<file path="src/rtl/sad_lane_engine.sv">
// Multi-lane SAD engine: fetches LANES pixel pairs per beat, runs |A-B| -> lane sum -> accumulate.
// Optional build macro SAD_SAT_EN: saturating accumulator with a sticky ovf flag (wraps when undefined).

module sad_lane_absdiff #(
    parameter int DATA_W = 8
) (
    input  logic              clk,
    input  logic              rst,
    input  logic              i_en,
    input  logic              i_sgn,
    input  logic [DATA_W-1:0] i_a,
    input  logic [DATA_W-1:0] i_b,
    output logic [DATA_W:0]   o_ad
);
    logic [DATA_W:0]   w_ae, w_be, w_neg, w_abs;
    logic [DATA_W+1:0] w_diff;
    logic [DATA_W:0]   r_ad;

    assign w_ae   = {i_sgn & i_a[DATA_W-1], i_a};
    assign w_be   = {i_sgn & i_b[DATA_W-1], i_b};
    // one extra bit keeps the borrow so the sign of the difference is exact
    assign w_diff = {w_ae[DATA_W], w_ae} - {w_be[DATA_W], w_be};
    assign w_neg  = ~w_diff[DATA_W:0] + {{DATA_W{1'b0}}, 1'b1};
    assign w_abs  = w_diff[DATA_W+1] ? w_neg : w_diff[DATA_W:0];

    always_ff @(posedge clk or posedge rst) begin
        if (rst)       r_ad <= '0;
        else if (i_en) r_ad <= w_abs;
    end

    assign o_ad = r_ad;
endmodule

module sad_lane_engine #(
    parameter int DATA_W = 8,
    parameter int LANES  = 4,
    parameter int DEPTH  = 256,
    parameter int SAD_W  = 32,
    parameter int ADDR_W = (DEPTH / LANES > 1) ? $clog2(DEPTH / LANES) : 1
) (
    input  logic                    clk,
    input  logic                    rst,
    input  logic                    go,
    input  logic                    sgn,
    input  logic [LANES*DATA_W-1:0] A_data,
    input  logic [LANES*DATA_W-1:0] B_data,
    output logic [ADDR_W-1:0]       AB_addr,
    output logic                    AB_rd,
    output logic                    busy,
    output logic                    done,
    output logic [SAD_W-1:0]        sad,
    output logic                    ovf
);
    localparam int W     = DEPTH / LANES;
    localparam int SUM_W = DATA_W + 1 + $clog2(LANES);
    localparam logic [ADDR_W-1:0] LAST_ADDR = ADDR_W'(W - 1);

    typedef enum logic [1:0] {S_IDLE, S_RUN, S_DRAIN, S_DONE} state_t;

    state_t                    r_state, w_next;
    logic [ADDR_W-1:0]         r_addr;
    logic [1:0]                r_dcnt;
    logic                      r_sgn;
    logic [1:0]                r_vld_pipe;
    logic [LANES-1:0][DATA_W:0] w_ad;
    logic [SUM_W-1:0]          w_tree, r_s2;
    logic [SAD_W-1:0]          r_acc, r_sad, w_acc_nx;
    logic                      w_start, w_finish;

    always_ff @(posedge clk or posedge rst) begin
        if (rst) r_state <= S_IDLE;
        else     r_state <= w_next;
    end

    always_comb begin
        w_next = r_state;
        case (r_state)
            S_IDLE:  if (go) w_next = S_RUN;
            S_RUN:   if (r_addr == LAST_ADDR) w_next = S_DRAIN;
            S_DRAIN: if (r_dcnt == 2'd2) w_next = S_DONE;
            S_DONE:  w_next = S_IDLE;
            default: w_next = S_IDLE;
        endcase
    end

    assign w_start  = (r_state == S_IDLE) && go;
    assign w_finish = (r_state == S_DRAIN) && (w_next == S_DONE);

    assign AB_addr = r_addr;
    assign AB_rd   = (r_state == S_RUN);
    assign busy    = (r_state != S_IDLE);
    assign done    = (r_state == S_DONE);
    assign sad     = r_sad;

    always_ff @(posedge clk or posedge rst) begin
        if (rst) begin
            r_addr <= '0;
            r_dcnt <= '0;
            r_sgn  <= 1'b0;
        end else begin
            case (r_state)
                S_IDLE: if (go) begin
                    r_addr <= '0;
                    r_sgn  <= sgn;
                end
                S_RUN: begin
                    if (r_addr != LAST_ADDR) r_addr <= r_addr + 1'b1;
                    r_dcnt <= '0;
                end
                S_DRAIN: r_dcnt <= r_dcnt + 1'b1;
                default: ;
            endcase
        end
    end

    // S1: one |A-B| register per lane, loaded on every read beat
    for (genvar l = 0; l < LANES; l++) begin : g_lane
        sad_lane_absdiff #(.DATA_W(DATA_W)) u_ad (
            .clk   (clk),
            .rst   (rst),
            .i_en  (AB_rd),
            .i_sgn (r_sgn),
            .i_a   (A_data[l*DATA_W +: DATA_W]),
            .i_b   (B_data[l*DATA_W +: DATA_W]),
            .o_ad  (w_ad[l])
        );
    end

    always_comb begin
        w_tree = '0;
        for (int l = 0; l < LANES; l++) w_tree = w_tree + SUM_W'(w_ad[l]);
    end

`ifdef SAD_SAT_EN
    logic [SAD_W:0] w_sum;
    logic           r_ovf_acc, r_ovf;

    assign w_sum    = {1'b0, r_acc} + (SAD_W+1)'(r_s2);
    assign w_acc_nx = w_sum[SAD_W] ? {SAD_W{1'b1}} : w_sum[SAD_W-1:0];

    always_ff @(posedge clk or posedge rst) begin
        if (rst) begin
            r_ovf_acc <= 1'b0;
            r_ovf     <= 1'b0;
        end else begin
            if (w_start)                           r_ovf_acc <= 1'b0;
            else if (r_vld_pipe[1] && w_sum[SAD_W]) r_ovf_acc <= 1'b1;
            if (w_finish) r_ovf <= r_ovf_acc;
        end
    end

    assign ovf = r_ovf;
`else
    assign w_acc_nx = r_acc + SAD_W'(r_s2);
    assign ovf      = 1'b0;
`endif

    // S2 lane sum and S3 accumulate; valid bits track beats through the flush
    always_ff @(posedge clk or posedge rst) begin
        if (rst) begin
            r_vld_pipe <= '0;
            r_s2       <= '0;
            r_acc      <= '0;
            r_sad      <= '0;
        end else begin
            r_vld_pipe <= {r_vld_pipe[0], AB_rd};
            if (r_vld_pipe[0]) r_s2 <= w_tree;
            if (w_start)            r_acc <= '0;
            else if (r_vld_pipe[1]) r_acc <= w_acc_nx;
            if (w_finish) r_sad <= r_acc;
        end
    end
endmodule

</file>
<file path="config.mk">
export PLATFORM = asap7
export DESIGN_NAME = sad_lane_engine
export DESIGN_NICKNAME = d
export VERILOG_FILES = /design/src/rtl/sad_lane_engine.sv
export SDC_FILE = /design/constraint.sdc
export NUM_CORES = 1
export LEC_CHECK = 0
export BUFFER_PORTS_ARGS = -buffer_cell BUFx4_ASAP7_75t_R
export CORE_MARGIN = 1
export CORE_UTILIZATION = 55
export CORNER = WC
export CTS_CLUSTER_SIZE = 40
export DETAILED_ROUTE_END_ITERATION = 10
export PLACE_DENSITY_LB_ADDON = 0.1
export SLEW_MARGIN = 10
export SYNTH_ARGS = -nofsm -noshare
export SYNTH_HDL_FRONTEND = slang
export SYNTH_SLANG_ARGS = --single-unit
</file>
<file path="constraint.sdc">
# times in ps, capacitances in fF
create_clock -name clk -period 1010 [get_ports clk]
set_clock_uncertainty 10 [all_clocks]
set_input_delay 50.5 -clock clk [delete_from_list [all_inputs] [get_ports clk]]
set_output_delay 50.5 -clock clk [all_outputs]
set_load 3 [all_outputs]
</file>
* Word level (Yosys, flattened, before mapping)
Cells that the tools add are included.
Cells by class: bitwise gates (word level) 12, mux-type cells 14, add/subtract/negate cells 14, equality and inequality tests 9, reduce and logical (&&, ||, !) cells 9
Operator list (count):
- two-way mux 32 bit | 2
- subtractor 9 x 9 -> 10 bit | 4
- adder 9 x 1 -> 9 bit (second input constant) | 4
- two-way mux 9 bit | 4
- inverter 9 bit | 4
- adder 32 x 11 -> 32 bit | 1
- two-way mux 6 bit | 2
- case mux 6 bit (2 select lines) | 1
- adder 10 x 9 -> 11 bit | 1
- adder 11 x 9 -> 11 bit | 1
- adder 9 x 9 -> 10 bit | 1
- bitwise AND 1 bit | 8
- equality test 2 bit (second input constant) | 4
- case mux 2 bit (4 select lines) | 1
- nonzero test 2 bit | 4
- adder 6 x 1 -> 6 bit (second input constant) | 1
- equality test 6 bit (second input constant) | 1
- two-way mux 2 bit | 3
- != test 6 bit (second input constant) | 1
- case mux 2 bit (2 select lines) | 1
- AND reduction 3 bit | 1
- adder 2 x 1 -> 2 bit (second input constant) | 1
- equality test 2 x 1 -> 1 bit (second input constant) | 1
- logical AND 1 bit | 2
- 4 further kinds | 4
Storage, ports and cells: logic and storage cells 70, bits in registers 124

* Depth between registers and ports, before layout
Gate-level depths: netlist of the first run.
depth after elaboration 5, mapped depth 16, depth with buffers taken out 16

* By module
Synthesis of the first run repeated with hierarchy kept, for this count alone.
Second synthesis, totals: cells, all modules 1066, area, all modules 140.887 sq um
By module, submodules not included:
- sad_lane_engine | times used 1, cells an instance 566, area each 79.651 sq um, sequential area each 33.359 sq um
- sad_lane_absdiff | times used 4, cells an instance 125, area each 15.309 sq um, sequential area each 3.033 sq um

* Worst setup path before layout of the first run
OpenSTA, ideal clock, no wires.
kind reg-to-reg, start register g_lane[1].u_ad.r_ad[1], end register r_s2[9], stages on the path, launching flop included 16, required time 962.4 ps, path slack 227.3 ps, setup time 37.6 ps, period minus slack after synthesis 782.7 ps, path buffers 1, arrival time 735.1 ps, cell sequence DFFASRHQNx1 -> INVx1 -> FAx1 -> FAx1 -> INVx1 -> OR2x2 -> BUFx2 -> FAx1 -> INVx1 -> MAJx2 -> MAJx2 -> MAJx2 -> MAJx2 -> MAJx2 -> MAJx2 -> AOI21x1
Between the ends: cells in the longest elaborated chain, start to end 3
RTL lines:
- start: declaration | RTL line 17 | logic [DATA_W:0] r_ad;
- start signal: assignment | RTL line 28 | else if (i_en) r_ad <= w_abs;
- adder 9 x 9 -> 10 bit | RTL line 131 | for (int l = 0; l < LANES; l++) w_tree = w_tree + SUM_W'(w_ad[l]);
- adder 10 x 9 -> 11 bit | RTL line 131
- adder 11 x 9 -> 11 bit | RTL line 131
- end signal: assignment | RTL line 167 | if (r_vld_pipe[0]) r_s2 <= w_tree;
- end: declaration | RTL line 66 | logic [SUM_W-1:0] w_tree, r_s2;
No other way between the ends. A chain may end at the register's enable or synchronous reset.

* Worst setup path in the final report of the first run
Ends and elaborated chain as after synthesis.

==> impl_metrics.py, run 1 <==
metrics = {
    "critical_path": {
        "required_ps": 1088,
        "slowest_delay_ps": 99,
        "crit_buf_inv": 3,
        "critical_path_class": "reg2reg",
        "end_kind": "register",
        "critical_path.cell_chain": "INVx1 -> FAx1 -> FAx1 -> INVx1 -> OR2x2 -> FAx1 -> INVx1 -> MAJx2 -> MAJx2 -> MAJx2 -> MAJx2 -> MAJx2 -> MAJx2 -> AOI21x1",
        "crit_fanout": 2,
        "worst_path_most_repeated_cell": "MAJx2",
        "critical_path.top_delay_family": "adder cells",
        "cp_data_arrival_time_ps": 876,
        "cp-start-kind": "register",
        "cp_slowest_cell": "FAx1",
    },
    "die": {
        "dieArea_um2": 297,
        "die_width_um": 17.2,
        "io_pins": 110,
        "core-area_um2": 229,
        "initial_core_util": 0.557,
        "num_rows": 56,
        "die_y_um": 17.2,
    },
    "place": {
        "portBuffers": 108,
        "place_ws_ps": 204,
        "hpwl_mm": 1.59,
        "post-place-cells": 1229,
        "gp_congestion": 0.571,
    },
    "routing": {
        "wirelength_mm": 2.02,
        "postRouteAntennaNets": 0,
        "drtIter0Drc": 193,
        "route.detailed.drc": 0,
        "m2_length_um": 747,
        "wl_per_cell_um": 1.59,
        "wl_m4_um": 146,
        "vias_per_cell": 6.41,
        "dr_wl_m3_mm": 1.07,
        "first_pass_iters": 4,
        "num_vias": 8144,
    },
    "job": {
        "max_cap_viol_count": 0,
    },
    "clock_tree": {
        "clock_latency_ps": 124,
        "cts_tree": "done",
        "cts_buffers": 17,
        "clock_path_buffers": 2,
        "clk_pin_slew_ps": 22,
        "cts_setup_buffers": 0,
        "cts_root_buffer": "BUFx4",
        "clock-sinks": 120,
        "post_cts_resized": 0,
        "h-tree-depth": 4,
    },
    "logic_synthesis": {
        "synth_top_area_cell": "DFFASRHQNx1",
        "synth_cell_types": 43,
        "ys_seq_area_frac": 0.356,
        "ys_ff_latch": 120,
        "synth-compound-area-share": 0.171,
        "synth_comb_area_leader": "simple AND/OR/NAND/NOR gates",
        "synth_area_per_cell_um2": 0.138,
        "synth_top_area_share": 0.356,
        "syn_inst": 926,
        "yosysWarnings": 1,
        "synth_ff_type": "DFFASRHQNx1",
        "ys_async_sr_fraction": 1.00,
        "synthSimpleGateAreaFrac": 0.183,
        "synthXorXnorAreaFrac": 0.129,
        "yosys-top-cells-count": "148 x INVx1, 120 x DFFASRHQNx1, 83 x XNOR2x2",
        "mappedNetlistArea_um2": 128,
        "yosysMostFrequentCell": "INVx1",
        "synth_fa_ha_area_frac": 0.0827,
        "synth_area_leaders": "DFFASRHQNx1 36%, XNOR2x2 10%, INVx1 5.1%",
    },
    "timing": {
        "fmax_mhz": 1250,
        "setup_slack_ps": 213,
        "rsz0062_at_grt": "false",
        "finalHoldViolations": 0,
        "max-slew-margin-rel": 0.199,
        "maxSlewViolCount": 0,
        "worst_pin_slew_ps": 256,
        "tns_ps": 0,
        "setup_viol": 0,
        "period_minus_slack_ps": 797,
        "period_share": 0.789,
    },
    "power_and_ir_drop": {
        "power_uw": 942,
        "power.density_nw_per_um2": 6260,
        "vdd_drop_max_uv": 3470,
        "p_leak_nw": 1560,
    },
    "global_route": {
        "busiest_layer": "M2",
        "grt_use_m4": 0.0258,
        "grt_pass1_wl_mm": 3.48,
        "grtUsageTotal": 0.0869,
        "grt_max_degree": 86,
        "grt-ovfl-total": 0,
        "m3_usage": 0.186,
        "grt_pass1_vias": 7881,
        "use_m2": 0.188,
    },
    "status": {
        "status": "completed",
    },
    "finish": {
        "diodes": 0,
        "fin_util": 0.656,
        "fin_cells": 1271,
        "n_fill_cell": 1305,
        "final_nets": 1242,
        "syn2layout_area_growth_pct": 17.7,
        "drive_gt1_frac": 0.400,
    },
    "hold_path": {
        "hold_class": "in2async",
    },
}
-- layout make-up --
| type | instances | area, um^2 | share of cell area |
|---|---|---|---|
| clock buffers | 20 | 3.92 | 0.0261 |
| clock inverters | 12 | 1.31 | 0.00872 |
| inverters | 148 | 6.53 | 0.0434 |
| multi-input cells | 614 | 72.3 | 0.481 |
| flip-flops and latches | 120 | 45.5 | 0.302 |
| well taps | 112 | 3.27 | 0.0217 |
| tie cells | 121 | 5.29 | 0.0352 |
| repair buffers | 124 | 12.3 | 0.0816 |
-- sequential cells by signal, indices dropped and copies added, names as in the netlist --
signal            flops
sad                  32
r_vld_pipe            2
AB_addr               6
r_sgn                 1
g_lane.u_ad.o_ad     32
r_acc                32
r_s2                 11
r_dcnt                2
r_state               2
-- cells in the final DEF (no fill, tap or decap), types with 32 or more instances in the layout --
cell / n
TIEHIx1: 120
INVx1: 146
DFFASRHQNx1: 120
OA21x2: 62
OR3x1: 32
AND2x2: 52
AND3x1: 33
NAND2x1: 58
BUFx4: 109
MAJx2: 37
AO21x1: 49
XNOR2x2: 83
-- final timing paths --
check | start | end | slack, ps | cells past startpoint
max | g_lane[1].u_ad.o_ad[1] | r_s2[9] | 213 | 14
min | rst | sad[10] | 10 | 4
max reg2reg | g_lane[1].u_ad.o_ad[1] | r_s2[9] | 213 | 14
min reg2reg | g_lane[1].u_ad.o_ad[5] | g_lane[1].u_ad.o_ad[5] | 77 | 1
max in group asynchronous | rst | g_lane[0].u_ad.o_ad[2] | 764 | 5
min in group clk | B_data[24] | g_lane[3].u_ad.o_ad[0] | 14 | 4
-- power breakdown --
part,internal (mW),switching (mW)
registers,0.154,0.0365
logic,0.372,0.260
clock network,0.0680,0.0497
total,0.594,0.346
-- tightest hold or removal path, delay by kind of cell --
| family | cells | cell delay (ps) |
|---|---|---|
| buf+inv | 4 | 139 |
-- kinds of logic (layout without fill, tap and decap cells) --
| family | count (synthesis) | count (layout) |
|---|---|---|
| DFF | 120 | 120 |
| other | 2 | 121 |
| and+or+nand+nor | 257 | 257 |
| AOI/OAI and AO/OA | 189 | 189 |
| xor gates and xnor gates | 103 | 103 |
| buffers and inverters | 190 | 304 |
| adders and majority gates | 65 | 65 |
-- per-layer routing --
metal	vias up	part of all wire
M7	-	0
M6	0	0
M5	0	0.026
M4	66	0.072
M3	330	0.53
M2	4504	0.37
M1	3244	-
-- per-stage QoR --
step | hold slack, ps | area [um^2]
finish | 9.91 | 150
global route | 8.24 | 150
CTS | 0.862 | 150
detailed placement | 76.1 | 144
global placement | 74.8 | 144
floorplan | 70.9 | 133
-- repair_timing --
action,4_1_cts,5_1_grt
hold endpoints to repair,39,1
hold buffers,9,1
endpoints found under the setup margin,0,0
Note: power is estimated with default switching activity, not from simulation.
==> inputs of run 2 (changes only) <==
Settings changed: CORE_UTILIZATION 55 to 54.
Clock period 1010 ps to 720 ps, I/O delays scaled along.
==> impl_metrics.py, run 2 (same netlist as run 1, synthesis figures left out) <==
metrics = {
    "status": {
        "status": "finished with violations",
        "failed_checks": "negative hold slack, negative setup slack",
    },
    "routing": {
        "route.detailed.drc": 0,
        "first_pass_iters": 4,
        "wirelength_mm": 2.14,
        "num_vias": 8389,
        "drtIter0Drc": 172,
        "wl_per_cell_um": 1.62,
        "vias_per_cell": 6.34,
        "postRouteAntennaNets": 0,
    },
    "place": {
        "place_ws_ps": -51.8,
        "portBuffers": 108,
        "gp_congestion": 0.574,
        "hpwl_mm": 1.65,
        "post-place-cells": 1262,
    },
    "global_route": {
        "grt_pass1_vias": 8123,
        "grtUsageTotal": 0.0899,
        "use_m2": 0.190,
        "busiest_layer": "M3",
        "m3_usage": 0.196,
        "grt-ovfl-total": 0,
        "grt_max_degree": 72,
        "grt_pass1_wl_mm": 3.63,
        "grt_use_m4": 0.0294,
    },
    "finish": {
        "drive_gt1_frac": 0.429,
        "syn2layout_area_growth_pct": 20.8,
        "diodes": 0,
        "fin_util": 0.666,
        "final_nets": 1294,
        "final_cell_mix": "142 x INVx1, 120 x DFFASRHQNx1, 120 x TIEHIx1, 109 x BUFx4, 83 x XNOR2x2",
        "mostFrequentLayoutCell": "INVx1",
        "fin_cells": 1323,
    },
    "timing": {
        "setup_slack_ps": -40.1,
        "worst_pin_slew_ps": 240,
        "finalHoldViolations": 10,
        "rsz0062_at_grt": "true",
        "period_minus_slack_ps": 760,
        "max-slew-margin-rel": 0.250,
        "hold_ws_ps": -3.00,
        "fmax_mhz": 1320,
        "period_share": 1.06,
        "maxSlewViolCount": 0,
        "setup_viol": 2,
    },
    "clock_tree": {
        "clk_pin_slew_ps": 24,
        "cts_buffers": 17,
        "clock_latency_ps": 125,
        "clock_path_buffers": 2,
        "h-tree-depth": 4,
        "clock-sinks": 120,
        "cts_tree": "done",
        "cts_root_buffer": "BUFx4",
    },
    "critical_path": {
        "critical_path_class": "reg2reg",
        "critPathLaunch": "g_lane[1].u_ad.o_ad[1]",
        "cp_data_arrival_time_ps": 836,
        "cp-start-kind": "register",
        "end_kind": "register",
        "crit_fanout": 2,
        "required_ps": 796,
        "rr_worst_depth": 15,
        "rr_startpoint": "g_lane[1].u_ad.o_ad[1]",
    },
    "die": {
        "core-area_um2": 232,
        "dieArea_um2": 302,
        "die_width_um": 17.4,
        "num_rows": 56,
        "die_y_um": 17.4,
        "initial_core_util": 0.551,
        "io_pins": 110,
    },
    "job": {
        "max_cap_viol_count": 0,
    },
    "power_and_ir_drop": {
        "power.density_nw_per_um2": 9360,
        "vdd_drop_max_uv": 5930,
        "p_leak_nw": 1620,
    },
    "hold_path": {
        "hold_class": "in2async",
    },
}
## run 2: cell count changes in the layout (fill, tap and decap cells not counted), moves of 4 or more
cell   before  now
BUFx2      14   55
BUFx3       0   12
INVx1     146  142
INVx2       1    5
INVx4       8    3
INVx5       0    4
## run 2: metrics by stage
step | TNS [ps] | power, mW | area [um^2]
after global routing | -116 | 1.50 | 154
after CTS | -53.5 | 1.43 | 154
after floorplan | -87.7 | 1.09 | 133
after detailed placement | -122 | 1.20 | 147
final | -73.6 | 1.44 | 154
after global placement | -84.2 | 1.19 | 147
## run 2: worst paths after layout
check | end | slack [ps]
setup / recovery | r_s2[9] | -40
hold / removal | sad[9] | -3
setup reg to reg | r_s2[9] | -40
hold reg to reg | g_lane[1].u_ad.o_ad[5] | 76
max in group asynchronous | g_lane[2].u_ad.o_ad[5] | 487
min in group clk | g_lane[1].u_ad.o_ad[0] | 6
## run 2: final cells by class
class,count,area [um^2]
Clock buffer,21,4.02
Sequential cell,120,45.5
Tap cell,112,3.27
Fill cell,1224,77.5
Multi-Input combinational cell,614,72.4
Tie cell,121,5.29
Inverter,148,6.59
Clock inverter,11,1.08
Timing Repair Buffer,176,16.2
## run 2: what timing repair did
| item | in CTS | in global routing |
|---|---|---|
| hold buffers | 10 | 1 |
| setup buffers | 15 | 6 |
| hold endpoints to repair | 75 | 1 |
| endpoints found under the setup margin | 2 | 4 |
| pin swaps | 5 | 5 |
| resized for setup | 9 | 0 |
## run 2: per-layer routing
| metal | vias to the layer above | wire [um] |
|---|---|---|
| M5 | 0 | 54 |
| M4 | 66 | 159 |
| M2 | 4604 | 795 |
| M7 | - | 0 |
| M3 | 371 | 1130 |
| M1 | 3348 | - |
| M6 | 0 | 0 |
## run 2: critical path, stage by stage, from the launching register on
cell         delay [ps]
DFFASRHQNx1          93
INVx2                24
FAx1                 62
BUFx3                37
FAx1                 75
INVx1                25
OR2x2                43
FAx1                 39
INVx1                25
MAJx2                46
MAJx2                46
MAJx2                44
MAJx2                45
MAJx2                44
MAJx2                44
AOI21x1              17
## run 2: power breakdown
group,total [mW],internal (mW),switching (mW)
Sequential,0.265,0.215,0.0491
Combinational,1.01,0.611,0.399
Clock,0.168,0.0975,0.0704
==> inputs of run 3 (changes only) <==
Settings changed: CELL_PAD_IN_SITES_DETAIL_PLACEMENT set to 1, CELL_PAD_IN_SITES_GLOBAL_PLACEMENT set to 2, CORE_UTILIZATION 54 to 40.
Clock period 720 ps to 710 ps, I/O delays scaled along.
==> impl_metrics.py, run 3 (same netlist as run 1, synthesis figures left out) <==
metrics = {
    "critical_path": {
        "critical_path.cell_chain": "INVx2 -> FAx1 -> BUFx3 -> FAx1 -> INVx1 -> OR2x2 -> FAx1 -> INVx1 -> MAJx2 -> MAJx2 -> MAJx2 -> MAJx2 -> MAJx2 -> MAJx2 -> AOI21x1",
        "cp_data_arrival_time_ps": 825,
        "required_ps": 785,
        "end_kind": "register",
        "slowest_delay_ps": 92,
        "cp_slowest_cell": "DFFASRHQNx1",
        "crit_fanout": 2,
        "critical_path_class": "reg2reg",
        "cp-start-kind": "register",
        "worst_path_most_repeated_cell": "MAJx2",
    },
    "power_and_ir_drop": {
        "pwr-share-clk": 0.123,
        "swShare": 0.364,
        "p_int_uw": 907,
        "power.density_nw_per_um2": 9210,
        "pwr-share-comb": 0.688,
        "p_switching_uw": 520,
        "vdd_drop_max_uv": 5420,
        "p_leak_nw": 1630,
        "power_frac_seq": 0.189,
    },
    "hold_path": {
        "hold_class": "in2reg",
    },
    "finish": {
        "mostFrequentLayoutCell": "INVx1",
        "finish.instance_area_um2": 155,
        "drive_gt1_frac": 0.430,
        "final_nets": 1294,
        "diodes": 0,
        "final_cell_mix": "141 x INVx1, 120 x DFFASRHQNx1, 120 x TIEHIx1, 109 x BUFx4, 83 x XNOR2x2",
        "fin_cells": 1341,
        "syn2layout_area_growth_pct": 21.3,
    },
    "routing": {
        "route.detailed.drc": 0,
        "first_pass_iters": 3,
        "num_vias": 8409,
        "postRouteAntennaNets": 0,
        "wirelength_mm": 2.30,
        "drtIter0Drc": 146,
        "wl_per_cell_um": 1.72,
        "vias_per_cell": 6.27,
    },
    "job": {
        "max_cap_viol_count": 0,
    },
    "clock_tree": {
        "clock-sinks": 120,
        "cts_buffers": 17,
        "cts_root_buffer": "BUFx4",
        "clock_latency_ps": 124,
        "h-tree-depth": 4,
        "clock_path_buffers": 2,
        "clk_pin_slew_ps": 22,
        "cts_tree": "done",
    },
    "timing": {
        "period_share": 1.06,
        "finalHoldViolations": 0,
        "maxSlewViolCount": 0,
        "fmax_mhz": 1330,
        "max-slew-margin-rel": 0.206,
        "setup_viol": 2,
        "period_minus_slack_ps": 750,
        "setup_slack_ps": -40.0,
        "rsz0062_at_grt": "true",
        "worst_pin_slew_ps": 254,
    },
    "place": {
        "post-place-cells": 1288,
        "gp_congestion": 0.543,
        "portBuffers": 108,
        "dpl-instance-area_um2": 148,
        "hpwl_mm": 1.78,
    },
    "status": {
        "failed_checks": "negative setup slack",
        "status": "finished with violations",
    },
    "global_route": {
        "grtUsageTotal": 0.0745,
        "grt_max_degree": 84,
        "grt-ovfl-total": 0,
        "grt_pass1_vias": 8293,
        "grt_pass1_wl_mm": 3.83,
    },
    "die": {
        "die_y_um": 19.9,
        "initial_core_util": 0.409,
        "die_width_um": 19.9,
        "io_pins": 110,
        "core-area_um2": 313,
        "dieArea_um2": 395,
        "num_rows": 65,
    },
}
## run 3: worst max-delay path: cells and delay by family, from the launching register on
family                     cells  cell delay (ps)
adders and majority gates      9              440
DFF                            1               92
and+or+nand+nor                1               43
AOI/OAI and AO/OA              1               17
buffers and inverters          4              109
## run 3: final cells by class
type	count	area, um^2
Multi-Input combinational cell	614	72.4
Sequential cell	120	45.5
Clock buffer	23	4.51
Fill cell	2095	158
Tie cell	121	5.29
Timing Repair Buffer	176	16.2
Clock inverter	9	0.729
Tap cell	130	3.79
Inverter	148	6.65
## run 3: final timing paths
path	start	endpoint	slack [ps]	cells past startpoint
hold reg to reg	g_lane[1].u_ad.o_ad[5]	g_lane[1].u_ad.o_ad[5]	74	1
hold / removal	A_data[7]	g_lane[0].u_ad.o_ad[7]	9	4
setup reg to reg	g_lane[2].u_ad.o_ad[1]	r_s2[9]	-40	15
max in group asynchronous	rst	sad[9]	489	6
setup / recovery	g_lane[2].u_ad.o_ad[1]	r_s2[9]	-40	15
min in group asynchronous	rst	g_lane[0].u_ad.o_ad[2]	16	5
## run 3: power groups by stage
stage | clock, mW | sequential [mW] | combinational, mW
finish | 0.175 | 0.270 | 0.983
global route | 0.183 | 0.274 | 1.04
CTS | 0.177 | 0.271 | 0.977
detailed placement | 0 | 0.273 | 0.965
global placement | 0 | 0.273 | 0.958
floorplan | 0 | 0.256 | 0.854
## run 3: layer usage
metal	part of all wire	global-route usage	routed length, um	up-vias
M1	-	-	-	3349
M2	0.39	0.163	902	4768
M3	0.52	0.157	1200	227
M4	0.055	0.0226	126	65
M5	0.030	0.0197	69	0
M6	0	0	0	0
M7	0	0	0	-
## run 3: through the flow
stage | TNS [ps] | power, mW | hold slack, ps | util | worst slack [ps]
floorplan | -108 | 1.11 | 70.7 | - | -71.2
global placement | -140 | 1.23 | 75.0 | 0.474 | -46.6
detailed placement | -180 | 1.24 | 74.9 | 0.474 | -58.5
CTS | -84.1 | 1.43 | 6.22 | 0.495 | -45.1
global route | -135 | 1.49 | 5.55 | 0.496 | -71.3
finish | -74.4 | 1.43 | 8.95 | 0.496 | -40.0
## run 3: timing repair
action | CTS | global route
hold buffers | 15 | 0
resized for setup | 1 | 0
setup endpoints to repair | 2 | 3
setup buffers | 3 | 3
endpoints found under the hold margin | 45 | 0
pin swaps | 4 | 2
